--- config.mk ---
export PLATFORM = asap7
export DESIGN_NAME = mem_arbiter
export DESIGN_NICKNAME = d
export VERILOG_FILES = /design/src/rtl/mem_arbiter.sv
export SDC_FILE = /design/constraint.sdc
export NUM_CORES = 1
export LEC_CHECK = 0
export BUFFER_PORTS_ARGS = -buffer_cell BUFx4_ASAP7_75t_R
export CORE_UTILIZATION = 54
export CORNER = TC
export CTS_BUF_LIST = BUFx4_ASAP7_75t_R
export CTS_CLUSTER_DIAMETER = 25
export DETAILED_ROUTE_END_ITERATION = 6
export PLACE_DENSITY = 0.95
export SLEW_MARGIN = 10
export SYNTH_ARGS = -nofsm -noshare
export SYNTH_HDL_FRONTEND = slang
export SYNTH_SLANG_ARGS = --single-unit
--- constraint.sdc ---
# times in ps, capacitances in fF
create_clock -name clk -period 910 [get_ports clk]
set_input_delay 91 -clock clk [delete_from_list [all_inputs] [get_ports clk]]
set_output_delay 91 -clock clk [all_outputs]
set_load 1 [all_outputs]
--- src/rtl/mem_arbiter.sv ---
`default_nettype none
// ============================================================================
// Module      : mem_arbiter
// Description : Shares one single-port word memory between an instruction
//               fetch port (I, read-only) and a load/store port (D). At most
//               one access is granted per cycle. Each port has one registered
//               response slot that is held until the requester consumes it.
//               Misaligned or out-of-range accesses are accepted but flagged
//               with rerr=1, return rdata=0 and never write memory.
// Config      : ARB_ROUND_ROBIN_EN defined   -> ties go to the port not
//                                               granted most recently.
//               ARB_ROUND_ROBIN_EN undefined -> fixed priority, D wins ties.
// Ports       : clk, rst (async, active-high)
//               I port : i_req, i_addr, i_ready, i_rvalid, i_rready,
//                        i_rdata, i_rerr
//               D port : d_req, d_we, d_addr, d_wdata, d_ready, d_rvalid,
//                        d_rready, d_rdata, d_rerr
//               Memory : mem_addr, mem_we, mem_wdata, mem_rdata (comb. read)
// Revision    : 1.0 - initial release
// ============================================================================
module mem_arbiter #(
    parameter int ADDR_W      = 32,
    parameter int DATA_W      = 32,
    parameter int DEPTH_WORDS = 32
) (
    input  logic              clk,
    input  logic              rst,
    // Instruction-fetch port
    input  logic              i_req,
    input  logic [ADDR_W-1:0] i_addr,
    output logic              i_ready,
    output logic              i_rvalid,
    input  logic              i_rready,
    output logic [DATA_W-1:0] i_rdata,
    output logic              i_rerr,
    // Load/store port
    input  logic              d_req,
    input  logic              d_we,
    input  logic [ADDR_W-1:0] d_addr,
    input  logic [DATA_W-1:0] d_wdata,
    output logic              d_ready,
    output logic              d_rvalid,
    input  logic              d_rready,
    output logic [DATA_W-1:0] d_rdata,
    output logic              d_rerr,
    // Memory side
    output logic [ADDR_W-1:0] mem_addr,
    output logic              mem_we,
    output logic [DATA_W-1:0] mem_wdata,
    input  logic [DATA_W-1:0] mem_rdata
);

    localparam logic [ADDR_W-3:0] c_DEPTH_WORDS = (ADDR_W-2)'(DEPTH_WORDS);

    // Response slots and memory address hold register
    logic              i_rvalid_q, i_rvalid_d;
    logic [DATA_W-1:0] i_rdata_q,  i_rdata_d;
    logic              i_rerr_q,   i_rerr_d;
    logic              d_rvalid_q, d_rvalid_d;
    logic [DATA_W-1:0] d_rdata_q,  d_rdata_d;
    logic              d_rerr_q,   d_rerr_d;
    logic [ADDR_W-1:0] mem_addr_q, mem_addr_d;

    logic w_i_err, w_d_err;
    logic w_i_elig, w_d_elig;
    logic w_i_gnt, w_d_gnt;

    function automatic logic addr_err(input logic [ADDR_W-1:0] a);
        return (a[1:0] != 2'b00) || (a[ADDR_W-1:2] >= c_DEPTH_WORDS);
    endfunction

    assign w_i_err = addr_err(i_addr);
    assign w_d_err = addr_err(d_addr);

    // A port may be accepted when its response slot is free or is being
    // drained on this same edge.
    assign w_i_elig = i_req & (~i_rvalid_q | i_rready);
    assign w_d_elig = d_req & (~d_rvalid_q | d_rready);

`ifdef ARB_ROUND_ROBIN_EN
    // 1 = D was granted most recently; reset value makes I win the first tie.
    logic last_grant_d_q, last_grant_d_d;

    // Grants are masked by rst so ready/mem_we drop as soon as reset asserts.
    assign w_i_gnt = ~rst & w_i_elig & (~w_d_elig |  last_grant_d_q);
    assign w_d_gnt = ~rst & w_d_elig & (~w_i_elig | ~last_grant_d_q);

    always_comb begin
        last_grant_d_d = last_grant_d_q;
        if (w_d_gnt) begin
            last_grant_d_d = 1'b1;
        end else if (w_i_gnt) begin
            last_grant_d_d = 1'b0;
        end
    end

    always_ff @(posedge clk or posedge rst) begin
        if (rst) begin
            last_grant_d_q <= 1'b1;
        end else begin
            last_grant_d_q <= last_grant_d_d;
        end
    end
`else
    // Fixed priority: D always wins a tie.
    assign w_d_gnt = ~rst & w_d_elig;
    assign w_i_gnt = ~rst & w_i_elig & ~w_d_elig;
`endif

    // Next-state for response slots and the memory address hold register
    always_comb begin
        i_rvalid_d = i_rvalid_q;
        i_rdata_d  = i_rdata_q;
        i_rerr_d   = i_rerr_q;
        d_rvalid_d = d_rvalid_q;
        d_rdata_d  = d_rdata_q;
        d_rerr_d   = d_rerr_q;
        mem_addr_d = mem_addr_q;

        // A new accept takes precedence over a drain, giving back-to-back
        // responses without a bubble.
        if (w_i_gnt) begin
            i_rvalid_d = 1'b1;
            i_rdata_d  = w_i_err ? '0 : mem_rdata;
            i_rerr_d   = w_i_err;
            mem_addr_d = i_addr;
        end else if (i_rvalid_q && i_rready) begin
            i_rvalid_d = 1'b0;
        end

        if (w_d_gnt) begin
            d_rvalid_d = 1'b1;
            d_rdata_d  = (w_d_err || d_we) ? '0 : mem_rdata;
            d_rerr_d   = w_d_err;
            mem_addr_d = d_addr;
        end else if (d_rvalid_q && d_rready) begin
            d_rvalid_d = 1'b0;
        end
    end

    always_ff @(posedge clk or posedge rst) begin
        if (rst) begin
            i_rvalid_q <= 1'b0;
            i_rdata_q  <= '0;
            i_rerr_q   <= 1'b0;
            d_rvalid_q <= 1'b0;
            d_rdata_q  <= '0;
            d_rerr_q   <= 1'b0;
            mem_addr_q <= '0;
        end else begin
            i_rvalid_q <= i_rvalid_d;
            i_rdata_q  <= i_rdata_d;
            i_rerr_q   <= i_rerr_d;
            d_rvalid_q <= d_rvalid_d;
            d_rdata_q  <= d_rdata_d;
            d_rerr_q   <= d_rerr_d;
            mem_addr_q <= mem_addr_d;
        end
    end

    // Outputs
    assign i_ready  = w_i_gnt;
    assign d_ready  = w_d_gnt;
    assign i_rvalid = i_rvalid_q;
    assign i_rdata  = i_rdata_q;
    assign i_rerr   = i_rerr_q;
    assign d_rvalid = d_rvalid_q;
    assign d_rdata  = d_rdata_q;
    assign d_rerr   = d_rerr_q;

    // Address follows the granted port combinationally so mem_rdata is valid
    // on the accepting edge; with no grant the last address is held.
    assign mem_addr  = w_i_gnt ? i_addr : (w_d_gnt ? d_addr : mem_addr_q);
    assign mem_we    = w_d_gnt & d_we & ~w_d_err;
    assign mem_wdata = rst ? '0 : d_wdata;

endmodule
`default_nettype wire

==> results.md, run 1 <==
- DRC violations left: 0
- Detailed placement HPWL: 1.54 mm
- Tightest Pin Transition: 265 ps
- Critical Path End Type: output port
- Antenna viol nets, final: 0
- Fin util: 79.7%
- RSZ-0062 raised after global routing: false
- Gr ovfl total: 0
- Top Family by Delay on Critical Path: simple AND/OR/NAND/NOR gates
- Vias in the first global route: 6,102
- Final Worst Setup Slack: 325 ps
- Post-Syn Area: 75.3 sq um
- Achievable Freq: 1.71 GHz
- Fillers: 621
- Worst-case clock buffer depth: 2
- Starting Density: 55.1%
- Fin Hold WS: 38.4 ps
- #FFs+latches synth: 100
- Flop2flop setup slack: 499 ps
- Area growth syn-to-layout: 44.5%
- Vias per std cell: 6.52
- Hold Crit Start: d_rready
- Register area: 37.9 sq um
- CTS root buf: BUFx4
- Worst-path maximum fanout: 64
- WL M3: 868 um
- Clock Skew: 4.60 ps
- First-pass GRT wire length: 3.08 mm
- H-Tree Depth: 3
- Clock sink count: 100
- MaxCap Viol Count: 0
- Die Area: 191 sq um
- Final setup fails: 0
- WP buf/inv: 1
- Placed insts: 950
- Critical Path RT: 819 ps
- Synthesized instance count: 526
- M4 routed WL: 295 um
- Worst slew margin: 17.2%
- Placed cell areas: 107 sq um
- Hold path depth: 2
- Final nets: 1,012
- Hold/Removal Path Class: in -> reg
- Clock period minus worst slack: 585 ps
- Core Box Area: 137 sq um
- Status: finished, final reports clean
- PortBufs: 269
- Register area share after synthesis: 50.3%
- Pins Over Slew Limit: 0
- Final Hold Viols: 0
- Ant diodes: 0
- Leakage power: 93.7 nW
- DP Worst Slack: 353 ps
- Detailed router's first-iteration violation count: 120
- Reg2reg end: mem_addr_q[5]$_DFFE_PP0P_
- Synth unique cells: 27
- Wire length on M2: 645 um
- Row cnt: 43
- Max VDD drop: 1.18 mV
- Share of cells above drive strength 1: 47.5%
- Clock Latency Late Sink: 65 ps
- Startpoint types: flop
- Setup TNS: 0 ps
- Syn. warnings: 1
- Die width: 13.8 um
- IO Count: 270
- Routed via count: 6,309
- Final period utilization: 64.3%
- Wire per inst: 1.99 um
- Compound-Gate Fraction of Synth Area: 24.2%
- Cts bufs inserted: 9
- Power Density: 2220 mW/mm^2
- TritonCTS clock tree: built
- Critical path depth in cells: 5
- Resized Gates After CTS: 0
- Overall Global Routing Usage: 12.3%
- Final GP Congestion: 0.599
- Worst reg2reg path depth: 4
- Adder and majority gate portion of the synthesized area: 0%
- Avg Cell Area, Syn: 0.143 sq um
- DRT Wirelength: 1.92 mm
- Simple-gate share of the synthesized area: 15.5%
- Worst hold endpoint: d_rvalid$_DFFE_PP0P_
- Worst-path cell chain: OAI21x1, NOR2x1, NOR2x2, AO21x1, BUFx4
- Multi-input logic area: 29.9 sq um
- DIE HEIGHT: 13.8 um
- Critical Path Slowest Stage Cell: NOR2x2
- Critical path arrival: 494 ps
- Reg clk slew, reported paths: 28 ps
- CP Class: reg -> out
- XOR/XNOR share of the synthesized area: 0%
- Largest net degree at the start of global routing: 80
- Postcts setup bufs: 0
- Final instance area: 109 sq um
- Crit path largest cell delay: 139 ps
- 1st-pass router iterations: 3
- Final Power: 242 uW
- Cts hold-fix bufs: 0
- Largest family of logic cells by synthesized area: compound AO/OA/AOI/OAI gates
- Non-Filler Instances: 968
- R2R Path Start: d_rvalid$_DFFE_PP0P_
## state kept, by name, indices dropped and copies added, names as in the netlist
signal      count
i_rvalid        1
i_rerr          1
d_rvalid        1
mem_addr_q     32
d_rdata        32
d_rerr          1
i_rdata        32
## how the worst max path moves through the flow
stage                               startpoint             to  slack, ps
after global placement                     rst    mem_addr[2]        363
after detailed placement                   rst   mem_addr[11]        353
after CTS                 d_rvalid$_DFFE_PP0P_   mem_addr[15]        340
after global routing      d_rvalid$_DFFE_PP0P_    mem_addr[5]        302
after floorplan                            rst  mem_wdata[22]        484
final                     d_rvalid$_DFFE_PP0P_    mem_addr[5]        325
## cell usage in the layout, fill, tap and decap left out
master and count:
AND2x2 64, AND3x1 1, AND4x1 1, AND4x2 1
AND5x2 1, AO21x1 68, AO21x2 29, AO22x1 34
AO22x2 30, AOI21x1 1, AOI22x1 1, BUFx10 1
BUFx3 2, BUFx4 279, BUFx6f 1, DFFASRHQNx1 100
INVx1 104, INVx2 2, INVx3 1, INVx4 2
INVx5 1, INVx6 1, NOR2x1 35, NOR2x2 1
NOR3x1 3, NOR3x2 1, OAI21x1 2, OR2x2 2
OR3x1 1, OR4x1 9, OR5x1 3, TIEHIx1 100
## worst reg2reg max path: cells and delay by family (launching register included)
family	cells	stage delay (ps)
AOI/OAI and AO/OA	2	88
DFF	1	76
and+or+nand+nor	2	228
## Yosys cell counts
cell,n,area (sq um)
OR3x1,1,0.0875
BUFx4f,2,0.233
OAI21x1,2,0.233
AND2x2,64,5.60
NOR2x2,1,0.146
NOR2x1,35,3.06
AOI22x1,1,0.146
AO21x2,29,2.96
AO21x1,68,5.95
BUFx2,17,1.24
AND5x2,1,0.292
AND4x2,1,0.117
AND4x1,1,0.102
BUFx3,9,0.787
OR4x1,9,0.919
TIEHIx1,1,0.0437
NOR3x2,1,0.292
OR5x1,3,0.350
DFFASRHQNx1,100,37.9
NOR3x1,3,0.481
INVx1,105,4.59
AND3x1,1,0.0875
OR2x2,2,0.175
AO22x1,34,4.46
BUFx6f,4,0.583
AOI21x1,1,0.117
AO22x2,30,4.37
## kinds of logic (layout without fill, tap and decap cells)
family	Yosys count	count (layout)
compound gates	165	165
buf+inv	137	394
flops	100	100
other cells	1	100
simple gates	123	123
## per-layer routing
metal / GRT usage [%] / part of all wire (%) / vias up
M1: - / - / 2314
M2: 27.5 / 34 / 3202
M3: 22.9 / 45 / 651
M4: 5.73 / 15 / 142
M5: 4.82 / 5.9 / 0
M6: 0 / 0 / 0
M7: 0 / 0 / -
## final cells by class
type,count,area share [%]
Inverter,105,4.25
Tap cell,86,2.30
Clock inverter,6,0.469
Sequential cell,100,34.8
Clock buffer,10,0.937
Tie cell,100,4.02
Timing Repair Buffer,273,25.7
Multi-Input combinational cell,288,27.5
## power breakdown
group / total [mW] / internal (mW) / switching [mW]
combinational: 0.0799 / 0.0457 / 0.0341
clock: 0.0662 / 0.0230 / 0.0432
sequential: 0.0958 / 0.0931 / 0.00272
No activity file was read; power rests on OpenSTA's default activity.
==> run 2: changes to the inputs <==
--- a/config.mk
+++ b/config.mk
@@ -6,7 +6,7 @@
 export NUM_CORES = 1
 export LEC_CHECK = 0
 export BUFFER_PORTS_ARGS = -buffer_cell BUFx4_ASAP7_75t_R
-export CORE_UTILIZATION = 54
+export CORE_UTILIZATION = 50
 export CORNER = TC
 export CTS_BUF_LIST = BUFx4_ASAP7_75t_R
 export CTS_CLUSTER_DIAMETER = 25
==> constraint.sdc (replaced) <==
# times in ps, capacitances in fF
create_clock -name clk -period 570 [get_ports clk]
set_input_delay 57 -clock clk [delete_from_list [all_inputs] [get_ports clk]]
set_output_delay 57 -clock clk [all_outputs]
set_load 1 [all_outputs]
==> run 2 against run 1 <==
Clock skew barely moved. Routed wire length up 0.94%. Clock-buffer cell count fell by 1. Non-clock buffer count is the same. Cell count increased by 0.41%. Combinational power is 59% higher. Global-route usage shrank 0.60 points. Sequential power increased by 60%. Setup slack got worse by 200 ps. Hold slack got worse by 27 ps. Critical endpoint is now mem_addr[0].
==> results.md, run 2 (synthesized netlist as in run 1, its figures left out) <==
- Detailed placement HPWL: 1.51 mm (-1.9%)
- Hold/Removal Path Class: in -> reg
- CP Class: reg -> out
- DRC violations left: 0 (unchanged)
- Starting Density: 50.8% (-4.3 points)
- 1st-pass router iterations: 3 (unchanged)
- Crit path largest cell delay: 75 ps (-64 ps)
- IO Count: 270 (unchanged)
- Startpoint types: flop
- RSZ-0062 raised after global routing: false
- Final instance area: 109 sq um (about the same)
- Critical Path Slowest Stage Cell: DFFASRHQNx1
- DRT Wirelength: 1.94 mm (+0.94%)
- Row cnt: 45 (+4.7%)
- Flop2flop setup slack: 184 ps (-315 ps)
- Critical Path RT: 513 ps (-306 ps)
- H-Tree Depth: 3 (unchanged)
- Wire per inst: 2.00 um (+0.52%)
- Worst hold endpoint: d_rdata[16]$_DFFE_PP0P_
- Power Density: 3570 mW/mm^2 (+60%)
- Reg2reg end: d_rdata[23]$_DFFE_PP0P_
- CTS root buf: BUFx4
- Postcts setup bufs: 0 (unchanged)
- Largest net degree at the start of global routing: 133 (+66%)
- Core Box Area: 148 sq um (+8.5%)
- R2R Path Start: d_rvalid$_DFFE_PP0P_
- Wire length on M2: 650 um (+0.78%)
- Tightest Pin Transition: 269 ps (+4.52 ps)
- DIE HEIGHT: 14.3 um (+3.4%)
- Worst slew margin: 15.8% (-1.4 points)
- Reg clk slew, reported paths: 31 ps (+3 ps)
- Achievable Freq: 2.25 GHz
- Antenna viol nets, final: 0 (unchanged)
- TritonCTS clock tree: built
- Max VDD drop: 1.33 mV (+13%)
- M4 routed WL: 297 um (+0.68%)
- Critical path arrival: 388 ps (-106 ps)
- Placed cell areas: 107 sq um (+0.30%)
- Clock Latency Late Sink: 66 ps (+2 ps)
- Worst-path maximum fanout: 100 (+56%)
- Detailed router's first-iteration violation count: 199 (+66%)
- Fillers: 709 (+14%)
- Gr ovfl total: 0 (unchanged)
- Final Hold Viols: 0 (unchanged)
- Pins Over Slew Limit: 0 (unchanged)
- Status: finished, final reports clean
- Commonest non-fill, non-tap cells in the layout: BUFx4 (278), INVx1 (104), DFFASRHQNx1 (100), TIEHIx1 (100), AO21x1 (68)
- Leakage power: 93.5 nW (-0.22%)
- Worst reg2reg path depth: 5 (+1)
- Clock sink count: 100 (unchanged)
- Vias in the first global route: 5,964 (-2.3%)
- Routed via count: 6,246 (-1.0%)
- Vias per std cell: 6.43 (-1.4%)
- MaxCap Viol Count: 0 (unchanged)
- PortBufs: 269 (unchanged)
- Final period utilization: 78.1%
- Hold path depth: 2 (unchanged)
- Share of cells above drive strength 1: 47.5% (unchanged)
- Die Area: 204 sq um (+6.8%)
- First-pass GRT wire length: 3.06 mm (-0.36%)
- Critical Path End Type: output port
- Fin util: 73.5% (-6.2 points)
- Cts bufs inserted: 9 (unchanged)
- Clock period minus worst slack: 445 ps
- Commonest non-fill, non-tap cell in the layout: BUFx4
- Ant diodes: 0 (unchanged)
- Worst-case clock buffer depth: 2 (unchanged)
- Die width: 14.3 um (+3.4%)
- Worst-path cell chain: OAI21x1, AND4x2, BUFx6f, AO22x1, AO21x1, BUFx4
- Area growth syn-to-layout: 44.6% (about the same)
- Final GP Congestion: 0.605 (+1.1%)
- Final nets: 1,012 (unchanged)
- WL M3: 866 um (-0.23%)
- Setup TNS: 0 ps (unchanged)
- Hold Crit Start: mem_rdata[16]
- Final setup fails: 0 (unchanged)
- Overall Global Routing Usage: 11.7% (-0.60 points)
- Clock Skew: 4.56 ps (-0.0417 ps)
-- run 2: changes by cell type in the layout (fill, tap and decap cells not counted), sizes merged --
cell / change
BUF: -1
INV: +1
-- run 2: where the power goes --
part / internal, mW / switching [mW] / total [mW] / leakage, nW
clock network: 0.0351 / 0.0735 / 0.109 / 1.82
logic: 0.0726 / 0.0542 / 0.127 / 76.5
registers: 0.149 / 0.00436 / 0.153 / 15.2
-- run 2: layer usage --
metal / GRT usage (%) / part of all wire (%)
M2: 25.6 / 34
M3: 20.8 / 45
M4: 6.46 / 15
M5: 5.08 / 6.4
M6: 0 / 0
M7: 0 / 0
-- run 2: final cells by class --
type	count	area [sq um]	area share [%]
Sequential cell	100	37.9	34.8
Inverter	105	4.62	4.24
Timing Repair Buffer	273	27.9	25.6
Tie cell	100	4.37	4.02
Clock buffer	9	0.919	0.843
Clock inverter	7	0.627	0.576
Multi-Input combinational cell	288	29.9	27.5
Tap cell	90	2.62	2.41
-- run 2: what timing repair did --
item                                   CTS  global route
endpoints found under the hold margin    0             1
hold buffers                             0             1
resized for setup                        0             0
-- run 2: how the worst max path moves through the flow --
stage | from | end | slack (ps) | cells past startpoint
after floorplan | rst | mem_wdata[22] | 212 | 3
after global placement | d_rready | d_rdata[11]$_DFFE_PP0P_ | 191 | 6
after detailed placement | d_rready | d_rdata[14]$_DFFE_PP0P_ | 184 | 6
after CTS | d_rvalid$_DFFE_PP0P_ | mem_addr[0] | 128 | 6
after global routing | d_rvalid$_DFFE_PP0P_ | mem_addr[0] | 108 | 6
final | d_rvalid$_DFFE_PP0P_ | mem_addr[0] | 125 | 6
-- run 2: stage by stage --
step	power, mW	hold slack [ps]	setup WS (ps)	instances
after global placement	0.282	57.3	191	955
after floorplan	0.222	53.8	212	625
after detailed placement	0.284	58.7	184	955
after CTS	0.389	1.08	128	971
final	0.388	11.5	125	972
after global routing	0.402	6.04	108	972
-- run 2: worst max-delay path: cells and delay by family (launching register included) --
family / cells / cell delay (ps)
AOI/OAI and AO/OA: 3 / 98
and+or+nand+nor: 1 / 45
buffers and inverters: 2 / 79
DFF: 1 / 75
==> run 3: changes to the inputs <==
==> constraint.sdc (replaced) <==
# times in ps, capacitances in fF
create_clock -name clk -period 410 [get_ports clk]
set_input_delay 41 -clock clk [delete_from_list [all_inputs] [get_ports clk]]
set_output_delay 41 -clock clk [all_outputs]
set_load 1 [all_outputs]
==> run 3 against run 2 <==
Via count grew 3.4%. Hold slack gained 2.7 ps. Cell count grew 3.8%. Routed wire length grew 4.4%. Die area is the same. Register-to-register slack lost 80 ps. Critical path depth is the same. Non-clock buffer count grew 37. Clock-buffer cell count grew 1. Critical endpoint is now mem_addr[29]. Critical path type unchanged.
==> results.md, run 3 (synthesized netlist as in run 1, its figures left out) <==
- Max VDD drop: 2.85 mV (+110%)
- Achievable Freq: 2.46 GHz
- 1st-pass router iterations: 4 (+1)
- Largest net degree at the start of global routing: 133 (unchanged)
- H-Tree Depth: 3 (unchanged)
- Critical path arrival: 366 ps (-23 ps)
- Fin util: 75.6% (+2.1 points)
- Register area: 37.9 sq um (unchanged)
- Critical Path End Type: output port
- Final Worst Setup Slack: 3.44 ps (-121 ps)
- Critical Path RT: 369 ps (-144 ps)
- WL M3: 953 um (+10%)
- Die Area: 204 sq um (unchanged)
- Clock share of power: 27.3% (-0.7 points)
- RSZ-0062 raised after global routing: true
- Core Box Area: 148 sq um (unchanged)
- Tightest Pin Transition: 223 ps (-46.9 ps)
- Commonest non-fill, non-tap cell in the layout: BUFx4
- Worst-case clock buffer depth: 2 (unchanged)
- Gr ovfl total: 0 (unchanged)
- Share of cells above drive strength 1: 50.8% (+3.3 points)
- Cts bufs inserted: 9 (unchanged)
- Final setup fails: 0 (unchanged)
- Commonest non-fill, non-tap cells in the layout: BUFx4 (279), INVx1 (104), DFFASRHQNx1 (100), TIEHIx1 (100), AO21x1 (68)
- DRC violations left: 0 (unchanged)
- Final instance area: 112 sq um (+2.9%)
- Power Density: 4880 mW/mm^2 (+37%)
- Sw power: 182 uW (+38%)
- MaxCap Viol Count: 0 (unchanged)
- Final GP Congestion: 0.598 (-1.2%)
- Vias per std cell: 6.40 (-0.43%)
- Antenna viol nets, final: 0 (unchanged)
- Multi-input logic area: 30.2 sq um (+0.68%)
- Setup TNS: 0 ps (unchanged)
- Startpoint types: flop
- Overall Global Routing Usage: 12.1% (+0.43 points)
- Detailed placement HPWL: 1.51 mm (+0.20%)
- Fillers: 633 (-11%)
- DRT Wirelength: 2.03 mm (+4.4%)
- Int Pwr: 364 uW (+42%)
- First-pass GRT wire length: 3.17 mm (+3.5%)
- Clock Latency Late Sink: 66 ps (about the same)
- Status: finished, final reports clean
- Routed via count: 6,456 (+3.4%)
- Vias in the first global route: 6,126 (+2.7%)
- DIE HEIGHT: 14.3 um (unchanged)
- Worst-path maximum fanout: 100 (unchanged)
- Wire per inst: 2.01 um (+0.60%)
- Reg clk slew, reported paths: 30 ps (about the same)
- Final nets: 1,049 (+3.7%)
- TritonCTS clock tree: built
- Seq pwr share: 38.9% (-0.5 points)
- Area growth syn-to-layout: 48.8%
- Wire length on M2: 639 um (-1.7%)
- CTS root buf: BUFx4
- Row cnt: 45 (unchanged)
- Clock period minus worst slack: 407 ps
- M4 routed WL: 326 um (+9.8%)
- Die width: 14.3 um (unchanged)
- Leakage power: 97.4 nW (+4.1%)
- Starting Density: 50.8% (unchanged)
- Placed cell areas: 108 sq um (+0.35%)
- Ant diodes: 0 (unchanged)
- Detailed router's first-iteration violation count: 138 (-31%)
- Pins Over Slew Limit: 0 (unchanged)
- Hold/Removal Path Class: in -> reg
- Switching share of power: 33.3% (-0.71 points)
- Final Hold Viols: 0 (unchanged)
- IO Count: 270 (unchanged)
- Combinational share of power: 33.8% (+1.1 points)
- Final period utilization: 99.2%
- Worst slew margin: 30.4% (+15 points)
- Clock Skew: 4.85 ps (+0.294 ps)
- Clock sink count: 100 (unchanged)
- CP Class: reg -> out
- PortBufs: 269 (unchanged)
- DP Worst Slack: 85.8 ps (-98.3 ps)
run 3: changes by cell type in the layout (fill, tap and decap cells not counted), moves of 2 or more:
| cell | before | now |
|---|---|---|
| BUFx2 | 1 | 35 |
| AO22x1 | 34 | 24 |
| AO22x2 | 30 | 40 |
| BUFx3 | 1 | 3 |
| INVx2 | 1 | 3 |
| INVx3 | 3 | 1 |
run 3: worst paths after layout:
| path | from | slack [ps] | depth (start not counted) | end |
|---|---|---|---|---|
| setup / recovery | d_rvalid$_DFFE_PP0P_ | 3 | 6 | mem_addr[29] |
| hold / removal | mem_rdata[23] | 14 | 3 | d_rdata[23]$_DFFE_PP0P_ |
| setup reg to reg | d_rvalid$_DFFE_PP0P_ | 104 | 5 | i_rdata[29]$_DFFE_PP0P_ |
| hold reg to reg | d_rerr$_DFFE_PP0P_ | 56 | 1 | d_rerr$_DFFE_PP0P_ |
| max in group asynchronous | rst | 313 | 3 | d_rdata[8]$_DFFE_PP0P_ |
| min in group asynchronous | rst | 29 | 3 | mem_addr_q[7]$_DFFE_PP0P_ |
run 3: power groups by stage:
stage | logic, mW | clock network [mW] | registers [mW]
after floorplan | 0.0908 | 0 | 0.218
after global placement | 0.175 | 0 | 0.218
after detailed placement | 0.176 | 0 | 0.219
after CTS | 0.182 | 0.151 | 0.213
after global routing | 0.193 | 0.159 | 0.213
final | 0.185 | 0.149 | 0.213
run 3: worst max-delay path, cell delays in order (launching register included):
cell	delay [ps]
DFFASRHQNx1	75
OAI21x1	29
AND4x2	50
BUFx16f	32
AO22x1	45
AO21x1	18
BUFx4	24
run 3: area by class of cell:
cell class	instances	area share, %
Clock buffer	10	0.911
Clock inverter	6	0.442
Inverter	105	4.12
Multi-Input combinational cell	288	26.9
Sequential cell	100	33.8
Tap cell	90	2.34
Tie cell	100	3.90
Timing Repair Buffer	310	27.6
run 3: what timing repair did:
| action | 4_1_cts | 5_1_grt |
|---|---|---|
| hold buffers | 33 | 2 |
| setup endpoints to repair | 0 | 32 |
| setup buffers | 0 | 0 |
| endpoints found under the hold margin | 33 | 2 |
| gates resized for setup | 0 | 13 |
run 3: through the flow:
step / std cells / total power, mW / hold WS, ps
6_report: 1009 / 0.547 / 14.2
3_5_place_dp: 958 / 0.395 / 57.8
4_1_cts: 1007 / 0.547 / 1.53
3_3_place_gp: 958 / 0.394 / 57.3
5_1_grt: 1009 / 0.565 / 8.25
2_1_floorplan: 625 / 0.309 / 37.8
run 3: layer usage:
layer / up-vias / track usage (%) / share of wire, %
M7: - / 0 / 0
M6: 0 / 0 / 0
M5: 0 / 4.46 / 5.3
M4: 153 / 6.69 / 16
M3: 597 / 23.0 / 47
M2: 3318 / 25.5 / 32
M1: 2388 / - / -
